--- src/rtl/multicycle_fetch_unit.sv ---
// Instruction fetch stage: owns the PC, issues one synchronous imem read at a
// time and hands the fetched word to decode over a valid/ready handshake.
module multicycle_fetch_unit #(
  parameter int unsigned             PC_WIDTH    = 8,
  parameter int unsigned             INSTR_WIDTH = 32,
  parameter logic [PC_WIDTH-1:0]     RESET_PC    = {PC_WIDTH{1'b0}}
) (
  input  logic                   clk,
  input  logic                   rst,
  input  logic                   fetch_en,
  output logic                   imem_rd_en,
  output logic [PC_WIDTH-1:0]    imem_addr,
  input  logic [INSTR_WIDTH-1:0] imem_rdata,
  input  logic                   redirect_valid,
  input  logic [PC_WIDTH-1:0]    redirect_pc,
  output logic                   fet_valid,
  input  logic                   fet_ready,
  output logic [INSTR_WIDTH-1:0] fet_instruction,
  output logic [PC_WIDTH-1:0]    fet_pc,
  output logic [PC_WIDTH-1:0]    debug_pc_out,
  output logic [PC_WIDTH-1:0]    debug_pc_input,
  output logic [15:0]            debug_fetch_count
);

  typedef enum logic [1:0] {
    S_IDLE = 2'd0,
    S_REQ  = 2'd1,
    S_WAIT = 2'd2,
    S_HOLD = 2'd3
  } state_e;

  function automatic logic [PC_WIDTH-1:0] pc_incr(input logic [PC_WIDTH-1:0] pc);
    pc_incr = pc + {{(PC_WIDTH-1){1'b0}}, 1'b1};
  endfunction

  state_e                 state_q, state_d, state_nrm;
  logic [PC_WIDTH-1:0]    pc_q, pc_d, pc_nrm;
  logic                   fet_valid_q, fet_valid_d, fet_valid_nrm;
  logic [INSTR_WIDTH-1:0] fet_instr_q, fet_instr_d, fet_instr_nrm;
  logic [PC_WIDTH-1:0]    fet_pc_q, fet_pc_d, fet_pc_nrm;
  logic                   rd_en_q, rd_en_d;
  logic [15:0]            count_q, count_d;
  logic                   handshake;

  // Next-state and datapath: normal FSM progress first, then redirect override
  always_comb begin
    state_nrm     = state_q;
    pc_nrm        = pc_q;
    fet_valid_nrm = fet_valid_q;
    fet_instr_nrm = fet_instr_q;
    fet_pc_nrm    = fet_pc_q;
    handshake     = fet_valid_q & fet_ready;

    if (handshake) begin
      count_d = count_q + 16'd1;
    end else begin
      count_d = count_q;
    end

    case (state_q)
      S_IDLE: begin
        if (fetch_en) begin
          state_nrm = S_REQ;
        end else begin
          state_nrm = S_IDLE;
        end
      end
      S_REQ: begin
        state_nrm = S_WAIT;
      end
      S_WAIT: begin
        fet_instr_nrm = imem_rdata;
        fet_pc_nrm    = pc_q;
        fet_valid_nrm = 1'b1;
        state_nrm     = S_HOLD;
      end
      S_HOLD: begin
        if (handshake) begin
          pc_nrm        = pc_incr(pc_q);
          fet_valid_nrm = 1'b0;
          if (fetch_en) begin
            state_nrm = S_REQ;
          end else begin
            state_nrm = S_IDLE;
          end
        end else begin
          state_nrm = S_HOLD;
        end
      end
      default: begin
        state_nrm     = S_IDLE;
        fet_valid_nrm = 1'b0;
      end
    endcase

    // A redirect drops any in-flight read and any unaccepted instruction;
    // a handshake in the same cycle has already been counted above.
    if (redirect_valid) begin
      pc_d        = redirect_pc;
      fet_valid_d = 1'b0;
      fet_instr_d = fet_instr_q;
      fet_pc_d    = fet_pc_q;
      if (fetch_en) begin
        state_d = S_REQ;
      end else begin
        state_d = S_IDLE;
      end
    end else begin
      pc_d        = pc_nrm;
      fet_valid_d = fet_valid_nrm;
      fet_instr_d = fet_instr_nrm;
      fet_pc_d    = fet_pc_nrm;
      state_d     = state_nrm;
    end

    rd_en_d = (state_d == S_REQ);
  end

  // State and output registers with synchronous reset
  always_ff @(posedge clk) begin
    if (rst) begin
      state_q     <= S_IDLE;
      pc_q        <= RESET_PC;
      fet_valid_q <= 1'b0;
      fet_instr_q <= {INSTR_WIDTH{1'b0}};
      fet_pc_q    <= {PC_WIDTH{1'b0}};
      rd_en_q     <= 1'b0;
      count_q     <= 16'd0;
    end else begin
      state_q     <= state_d;
      pc_q        <= pc_d;
      fet_valid_q <= fet_valid_d;
      fet_instr_q <= fet_instr_d;
      fet_pc_q    <= fet_pc_d;
      rd_en_q     <= rd_en_d;
      count_q     <= count_d;
    end
  end

  assign imem_rd_en        = rd_en_q;
  assign imem_addr         = pc_q;
  assign fet_valid         = fet_valid_q;
  assign fet_instruction   = fet_instr_q;
  assign fet_pc            = fet_pc_q;
  assign debug_pc_out      = pc_q;
  assign debug_pc_input    = rst ? RESET_PC : pc_d;
  assign debug_fetch_count = count_q;

endmodule
--- config.mk ---
export PLATFORM = asap7
export DESIGN_NAME = multicycle_fetch_unit
export DESIGN_NICKNAME = d
export VERILOG_FILES = /design/src/rtl/multicycle_fetch_unit.sv
export SDC_FILE = /design/constraint.sdc
export NUM_CORES = 1
export LEC_CHECK = 0
export BUFFER_PORTS_ARGS = -buffer_cell BUFx2_ASAP7_75t_R
export CORE_ASPECT_RATIO = 1.2
export CORE_UTILIZATION = 30
export CORNER = WC
export DETAILED_ROUTE_END_ITERATION = 6
export PLACE_DENSITY = 0.64
export SLEW_MARGIN = 20
export SYNTH_ARGS = -nofsm -noshare
export SYNTH_HDL_FRONTEND = slang
export SYNTH_SLANG_ARGS = --single-unit
--- constraint.sdc ---
# times in ps, capacitances in fF
create_clock -name clk -period 620 [get_ports clk]
set_input_delay 31 -clock clk [delete_from_list [all_inputs] [get_ports clk]]
set_output_delay 31 -clock clk [all_outputs]
set_load 2 [all_outputs]
### After elaboration in Yosys (flattened, before gate mapping)

Index checks and enable logic that the tools add are counted.

* logic and storage cells: 31
* bits of input ports: 45
* register bits: 68
* output and inout bits: 82

* bitwise gates (word level): 2
* mux-type cells: 10
* equal/unequal tests: 5
* reduce and logical (&&, ||, !) cells: 5
* add/sub/neg operators: 2

Operators with widths (count)
* two-way mux 8 bit: 4
* adder 16 x 1 -> 16 bit (second input constant): 1
* adder 8 x 1 -> 8 bit (second input constant): 1
* one-hot mux 2 bit (4 select lines): 1
* equality test 2 x 1 -> 1 bit (second input constant): 2
* equality test 2 bit (second input constant): 2
* two-way mux 2 bit: 2
* AND reduction 2 bit: 2
* logical NOT 2 bit: 1
* two-way mux 1 bit: 2
* != test 2 bit (second input constant): 1
* one-hot mux 1 bit (2 select lines): 1
* nonzero test 2 bit: 1
* OR reduction 2 bit: 1
* bitwise AND 1 bit: 1
* NOT 1 bit: 1

### Logic depth before layout (Yosys ltp)

Gate-level depths: netlist (run 1).

* word-level depth: 5
* depth in mapped cells: 7

### Worst setup path before layout (run 1)

OpenSTA, ideal clock, no wires.

* path type: flip-flop to flip-flop
* start: reg count_q[5] (netlist: debug_fetch_count[5])
* end: reg count_q[13] (netlist: debug_fetch_count[13])
* data arrival time: 394.0 ps
* clock period less this slack: 401.9 ps
* data required time: 612.1 ps
* cell stages (with the launch flop): 6
* path buffers: 1
* setup slack: 218.1 ps
* path through: DFFHQNx1 OR4x1 OR3x1 OR5x1 OA211x2 BUFx6f

* cells in the longest elaborated chain, start to end: 1

RTL lines
* start, declared: line 42 `logic [15:0] count_q, count_d;`
* start signal, assigned: line 136 `count_q <= count_d;`
* adder 16 x 1 -> 16 bit: line 55 `count_d = count_q + 16'd1;`

Every way passes these cells.
A chain may end at the register's enable or synchronous reset.

### Worst setup path after layout (run 1)

* start: reg state_q[0]
* end: out debug_pc_input[5]

* cells in the longest elaborated chain, start to end: 4

RTL lines
* start, declared: line 36 `state_e state_q, state_d, state_nrm;`
* start signal, assigned: line 130 `state_q <= state_d;`
* equality test 2 bit: line 60 `case (state_q)`
* two-way mux 8 bit: line 60
* two-way mux 8 bit: line 98 `if (redirect_valid) begin`
* two-way mux 8 bit
* end, declared: line 21 `output logic [PC_WIDTH-1:0] debug_pc_input,`

Every way passes these cells.

==> results.txt, run 1 <==
The setup TNS after final layout is 0 ps. The first detailed-routing pass ran for 3 iterations. The number of nets produced by synthesis is 446. The floorplan step defined a core boundary enclosing 155 um^2. The number of violations reported at the end of detailed-routing iteration 0 came out at 78. The detailed router put a total of 397 um of wire on M2. The mean cell area of the mapped netlist came out at 0.119 um^2.

The clock network is responsible for 35.6% of the overall power. The via count of the first global-routing pass is 3496. The width of the chip is 13.5 um. Setup repair after global routing left no endpoint under its margin. Synthesis produced 401 cells. The worst endpoint required time came out at 589 ps.

The number of nets in the finished design is 522. The TritonCTS buffer count came out at 9. Once the clock tree was built, the setup fixing pass inserted 0 buffers.

The count of final max-slew check failures came out at 0. The number of primary I/O pins is 127. The switching part of the total came out at 23.4%. Summed over all nets, the switching power comes to 0.0467 mW. The remaining design rule violation count came out at 0.

In this run the cell area of the synthesized design comes to 47.6 um^2. The worst setup path is launched from a register. The floorplan step set the die height to 15.8 um. The endpoint type of the worst setup path is an output pin. The setup path with the least slack is of type reg -> out. Clock skew on the completed layout was measured at 4.74 ps. The first global-routing pass estimated 1610 um of wire. The hold buffer count at cts is 10. After detailed routing, the M3 layer carries 459 um of wire. The fraction of registers with async set/reset came out at 0%. The detail route stage leaves a number of antenna-violating nets equal to 0.

Dividing the detail-routed wire length by the instance count gives 1.78 um. Using the TritonRoute via totals, the vias-per-cell ratio works out to 5.99. The worst-case setup margin in the final layout is 80.3 ps. The worst path arrival time is 509 ps. The combinational share of power is 10.9%. The hold violation count in the final report is 0.

Counting every sink on the clock net gives 68. Summed over all layers, the global routing overflow is 0. The clock latency on the worst-skew pair is 90 ps. The post-detailed-placement half-perimeter wirelength is 764 um. The path class of the tightest hold or removal check is in -> reg. In this run the worst path has a maximum fanout of 7.

TritonCTS built the clock tree. The die outline area came out at 213 um^2. The actual transition at the worst max-transition pin came out at 226 ps. The cell chosen for the clock root is BUFx4_ASAP7_75t_R. For this run, the number of Yosys warnings is 1. The share of cells above drive strength 1 is 53.7%. The total wire length after detailed routing came out at 1030 um. The initial utilization of the core area, before any placement, comes to 30.8%. The row count is 50.

The H-tree was split into 3 levels. The global-route usage over all layers is 6.01%. The fraction of power consumed by sequential logic is 53.6%.

The detailed-route via count is 3486. The maximum clock frequency came out at 1850 MHz. The run finished with clean final reports. In the finished design, the share of the clock period the worst path needs comes to 87.1%. VDD sags by at most 0.933 mV. After synthesis the netlist holds a flip-flop and latch count of 68. The reported leakage power is 785 nW. The quantity of I/O buffers inserted on ports came out at 126. The relative max-transition margin came out at 29.5%. The synthesis-to-finish area growth came out at 19.5%. The internal power component is 0.152 mW. The final design instance area without fill came out at 56.8 um^2. In this run the power density over the cells is 3510 nW/um^2.

The max-capacitance violation count came out at 0. The M4 wire length is 106 um. The placer congestion estimate is 0.517.

The number of antenna repair diodes is 0. The post-placement cell area came out at 54.4 um^2. Among all flip-flop cells after synthesis, the most frequent one is DFFHQNx1_ASAP7_75t_R. The pin count of the biggest net entering global routing is 43. Timing analysis after detailed placement gives a worst setup slack of 181 ps. The fraction of the yosys area taken by sequential cells came out at 41.7%. The count of unique library cells instantiated by Yosys came out at 29.

The count of endpoints failing setup in the final report is 0. Post-CTS repair changed the size of 0 cells. After clock tree synthesis, the clock-pin slew on the worst setup and hold paths is 33 ps. The worst-case clock buffer depth came out at 2. The smallest clock period supported by the final layout is computed as 540 ps.
through the flow:
stage | power [mW] | hold slack (ps) | util, % | cells
2_1_floorplan | 0.125 | 64.2 | - | 401
3_3_place_gp | 0.132 | 80.5 | 35.2 | 555
3_5_place_dp | 0.132 | 79.7 | 35.2 | 555
4_1_cts | 0.201 | 1.28 | 36.7 | 581
5_1_grt | 0.205 | 3.24 | 36.8 | 582
6_report | 0.200 | 8.93 | 36.8 | 582
layout make-up:
class / count / area (um^2)
Fill cell: 748 / 97.7
Tap cell: 100 / 2.92
Inverter: 74 / 3.28
Timing Repair Buffer: 140 / 10.2
Clock buffer: 16 / 1.69
Sequential cell: 68 / 19.8
Multi-Input combinational cell: 184 / 18.9
logic make-up after synthesis:
family	after synthesis	share of synthesized area, %
XOR/XNOR	4	1.35
buffers and inverters	149	18.6
flip-flops	68	41.7
AO/OA/AOI/OAI	74	17.8
AND/OR/NAND/NOR	106	20.6
cells in the mapped netlist, types with 2 or more instances:
library cell          count  area, um^2
NAND2x1_ASAP7_75t_R      10       0.875
AND5x1_ASAP7_75t_R        4       0.467
AND3x1_ASAP7_75t_R       10       0.875
INVx1_ASAP7_75t_R        73        3.19
DFFHQNx1_ASAP7_75t_R     68        19.8
OR5x1_ASAP7_75t_R         4       0.467
AO221x1_ASAP7_75t_R       2       0.292
NOR2x1_ASAP7_75t_R        9       0.787
OR3x1_ASAP7_75t_R        12        1.05
AND4x1_ASAP7_75t_R        2       0.204
AO21x1_ASAP7_75t_R       12        1.05
OA211x2_ASAP7_75t_R      45        5.25
OR4x2_ASAP7_75t_R         2       0.233
XNOR2x2_ASAP7_75t_R       4       0.642
OA21x2_ASAP7_75t_R        2       0.204
AND2x2_ASAP7_75t_R        9       0.787
OR2x2_ASAP7_75t_R        37        3.24
BUFx3_ASAP7_75t_R         3       0.262
AO32x1_ASAP7_75t_R        4       0.467
BUFx2_ASAP7_75t_R        71        5.18
OR4x1_ASAP7_75t_R         5       0.510
OAI21x1_ASAP7_75t_R       6       0.700
flip-flops by register name, summed over array words and instances, names as in the netlist:
register / flops
debug_pc_out: 8
fet_pc: 8
fet_valid: 1
debug_fetch_count: 16
fet_instruction: 32
imem_rd_en: 1
state_q: 2
placed cells by master (no fill, tap or decap), drive strengths merged, types with 4 or more instances in the layout:
master / netlist / final
AND3: 10 / 10
OR3: 12 / 12
NAND2: 10 / 10
AND2: 9 / 9
OA211: 45 / 45
BUF: 75 / 156
NOR2: 9 / 9
AO21: 12 / 12
XNOR2: 4 / 4
AO32: 4 / 4
INV: 74 / 74
OR2: 37 / 37
OR5: 5 / 5
OAI21: 6 / 6
OR4: 7 / 7
DFFHQN: 68 / 68
AND5: 4 / 4
final timing paths:
kind	startpoint	end	slack [ps]	cells past startpoint
max	state_q[0]	debug_pc_input[5]	80	5
min	rst	debug_fetch_count[14]	9	3
max reg2reg	state_q[0]	fet_instruction[7]	186	5
min reg2reg	debug_fetch_count[6]	debug_fetch_count[6]	86	1
routing by layer:
layer	track usage, %	part of all wire, %	vias up
M1	-	-	1410
M2	12.2	38	1782
M3	11.4	44	218
M4	3.00	10	76
M5	3.07	6.8	0
M6	0	0	0
M7	0	0	-
critical path: stages, from the launching register on:
cell and delay (ps):
DFFHQNx1_ASAP7_75t_R 109, OR4x1_ASAP7_75t_R 75, OR4x1_ASAP7_75t_R 85, OA211x2_ASAP7_75t_R 61, AO221x1_ASAP7_75t_R 52, BUFx2_ASAP7_75t_R 37
power by group through the flow:
stage | logic (mW) | clock network [mW] | registers (mW)
3_3_place_gp | 0.0209 | 0 | 0.111
2_1_floorplan | 0.0146 | 0 | 0.111
4_1_cts | 0.0219 | 0.0726 | 0.107
6_report | 0.0217 | 0.0709 | 0.107
3_5_place_dp | 0.0210 | 0 | 0.111
5_1_grt | 0.0229 | 0.0755 | 0.107
(Power assumes the default switching activity.)
==> run 2, diff against run 1 <==
Settings changed: CORE_MARGIN set to 1.
Clock period 620 ps to 701 ps, I/O delays scaled along.
==> run 2 against run 1 <==
  * Cell count fell by 0.34%
  * Count of clock-buffer cells in the layout is 2 lower
  * Combinational power decreased by 12%
  * Clock power is 19% lower
  * Total power is 14% lower
  * Sequential power shrank 12%
  * Critical path type unchanged
  * Critical endpoint unchanged
==> results.txt, run 2 (synthesized netlist as in run 1, its figures left out) <==
Compared with the post-synthesis result, the final layout area differs by 18.8%. The worst endpoint required time is 666 ps. Detailed placement finished with a half-perimeter wire length of 776 um. After clock tree synthesis, the repair step resized 0 gates. The number of buffers inserted to repair setup after CTS is 0. The die boundary height is 15.8 um. In the routed layout, each cell is associated on average with a via count of 6.05.

The number of detailed-routing iterations run before antenna repair is 2. The share of the clock period used by the worst path is 78.4%. The M3 routed wirelength came out at 477 um. The maximum resistive drop on vdd came out at 0.616 mV. The number of antenna repair diodes came out at 0.

The M4 wire length came out at 97 um. The largest fanout of any net on the critical path is 7. The number of nets in the finished design came out at 521. The worst path arrival time came out at 515 ps. The worst-case hold slack is 12.5 ps. Including well taps, the total number of placed cells is 555.

The die outline area came out at 213 um^2. The CTS tree is done. The detailed-route via count is 3507. Between clock sinks in the finished design, the worst skew comes to 6.19 ps.

Excluding fillers, the count of instances in the completed layout stands at 580. The wire length per cell after detailed routing is 1.80 um. The max-capacitance violation count is 0.

The slowest stage of the critical path is the DFFHQNx1_ASAP7_75t_R cell. The actual transition at the worst max-transition pin is 225 ps. The share of cells above drive strength 1 is 53.5%. The number of primary I/O pins came out at 127. Fill cells in the final layout number 768. The number of violations reported at the end of detailed-routing iteration 0 came out at 53.

The hold violation count in the final report is 0. The number of levels in the clock H-tree is 3. The clock sink count is 68. The setup TNS after final layout is 0 ps. The type of the worst min-delay path is in -> reg.

The region available for standard cell placement spans 155 um^2. For this run the aggregate overflow at the end of global routing stands at 0. The worst path buffer plus inverter count is 1.

STA classifies the critical path endpoint as an output pin. Setup violations remaining at the end of the flow were counted as 0. Input and output buffers added on the ports amount to 126.

The pin count of the biggest net entering global routing is 43. In the layout the commonest cells are BUFx2_ASAP7_75t_R, INVx1_ASAP7_75t_R, DFFHQNx1_ASAP7_75t_R. The global-route usage over all layers came out at 5.96%. The critical setup path kind is reg -> out. The critical path goes through OR4x1 > OR4x1 > OA211x2 > AO221x1 > BUFx2. For this design the ratio of total power to cell area is 3020 nW/um^2. Summed over all cells, the static leakage comes to 779 nW. The relative max-transition margin is 29.8%. The post-route M2 wirelength is 396 um. The post-detailed-route count of antenna-violating nets came out at 0.

The flip-flop count of the largest register, all copies and words added is 32. The clock-pin slew on the worst setup and hold paths came out at 33 ps. The effective utilization at floorplan came out at 30.8%. The width of the chip is 13.5 um.

The clock latency on the worst-skew pair came out at 91 ps. The longest individual stage delay on the worst path came out at 110 ps. The cell repeated most along the worst path is OR4x1_ASAP7_75t_R. The maximum clock frequency is 1820 MHz. The total wire length after detailed routing is 1040 um.

Setup repair after global routing left no endpoint under its margin. The worst-case clock buffer depth came out at 2. The flow ran to the end, and the final reports show no timing, DRC or antenna violations. STA classifies the critical path startpoint as a register. The row count is 50. The via count of the first global-routing pass is 3436. In the routed design, unresolved DRC markers number 0. The root buffer cell chosen for the clock tree is BUFx4_ASAP7_75t_R. The count of final max-slew check failures was 0.

The top cell family by delay on the critical path is simple AND/OR/NAND/NOR gates. The library cell used most frequently in the layout, excluding fill and tap cells, is BUFx2_ASAP7_75t_R. The first global-routing pass estimated 1590 um of wire. The TritonCTS buffer count came out at 9.

The placer congestion estimate is 0.524. The shortest clock period the worst path allows after layout is 550 ps.
==> run 2: changes by cell type in the layout (fill, tap and decap cells not counted), sizes merged <==
cell  delta
BUF      -3
INV      +1
==> run 2: worst register-to-register path, stage delays in order, from the launching register on <==
cell	delay, ps
DFFHQNx1_ASAP7_75t_R	104
INVx1_ASAP7_75t_R	45
AND3x1_ASAP7_75t_R	114
BUFx2_ASAP7_75t_R	109
NAND2x1_ASAP7_75t_R	27
OA211x2_ASAP7_75t_R	57
==> run 2: layout make-up <==
class / instances / area [um^2] / share of cell area (%)
Inverter: 74 / 3.28 / 5.80
Clock inverter: 1 / 0.0729 / 0.129
Timing Repair Buffer: 139 / 10.1 / 17.9
Sequential cell: 68 / 19.8 / 35.1
Multi-Input combinational cell: 184 / 18.9 / 33.4
Clock buffer: 14 / 1.41 / 2.50
Tap cell: 100 / 2.92 / 5.16
==> run 2: routing by layer <==
metal  GRT usage (%)  up-vias  part of all wire, %
M4              2.87       76                  9.3
M5              2.87        0                  6.7
M2              12.3     1823                   38
M6                 0        0                    0
M7                 0        -                    0
M1                 -     1407                    -
M3              11.4      201                   46
==> run 2: repair_timing <==
action                     in CTS  in global routing
hold buffers                    6                  4
hold endpoints to repair        6                  4
setup endpoints to repair       0                  0
==> run 2: metrics by stage <==
step	instance area [um^2]	worst slack [ps]	total power [mW]	utilization, %
after detailed placement	54.3	240	0.117	35.2
after global placement	54.3	248	0.117	35.2
after global routing	56.6	134	0.176	36.6
after floorplan	47.6	299	0.111	-
final	56.6	151	0.171	36.6
after CTS	56.3	152	0.172	36.4
==> run 2: worst paths after layout <==
kind / startpoint / endpoint / slack [ps] / cells past startpoint
worst min register to register: debug_fetch_count[6] / debug_fetch_count[6] / 84 / 1
worst max-delay path: state_q[0] / debug_pc_input[5] / 151 / 5
worst max register to register: state_q[1] / fet_pc[2] / 239 / 5
worst min-delay path: redirect_pc[6] / debug_pc_out[6] / 12 / 3
==> run 2: power breakdown <==
group	switching, mW	internal [mW]
logic	0.00917	0.00949
clock network	0.0304	0.0267
registers	0.00141	0.0930
total	0.0410	0.129
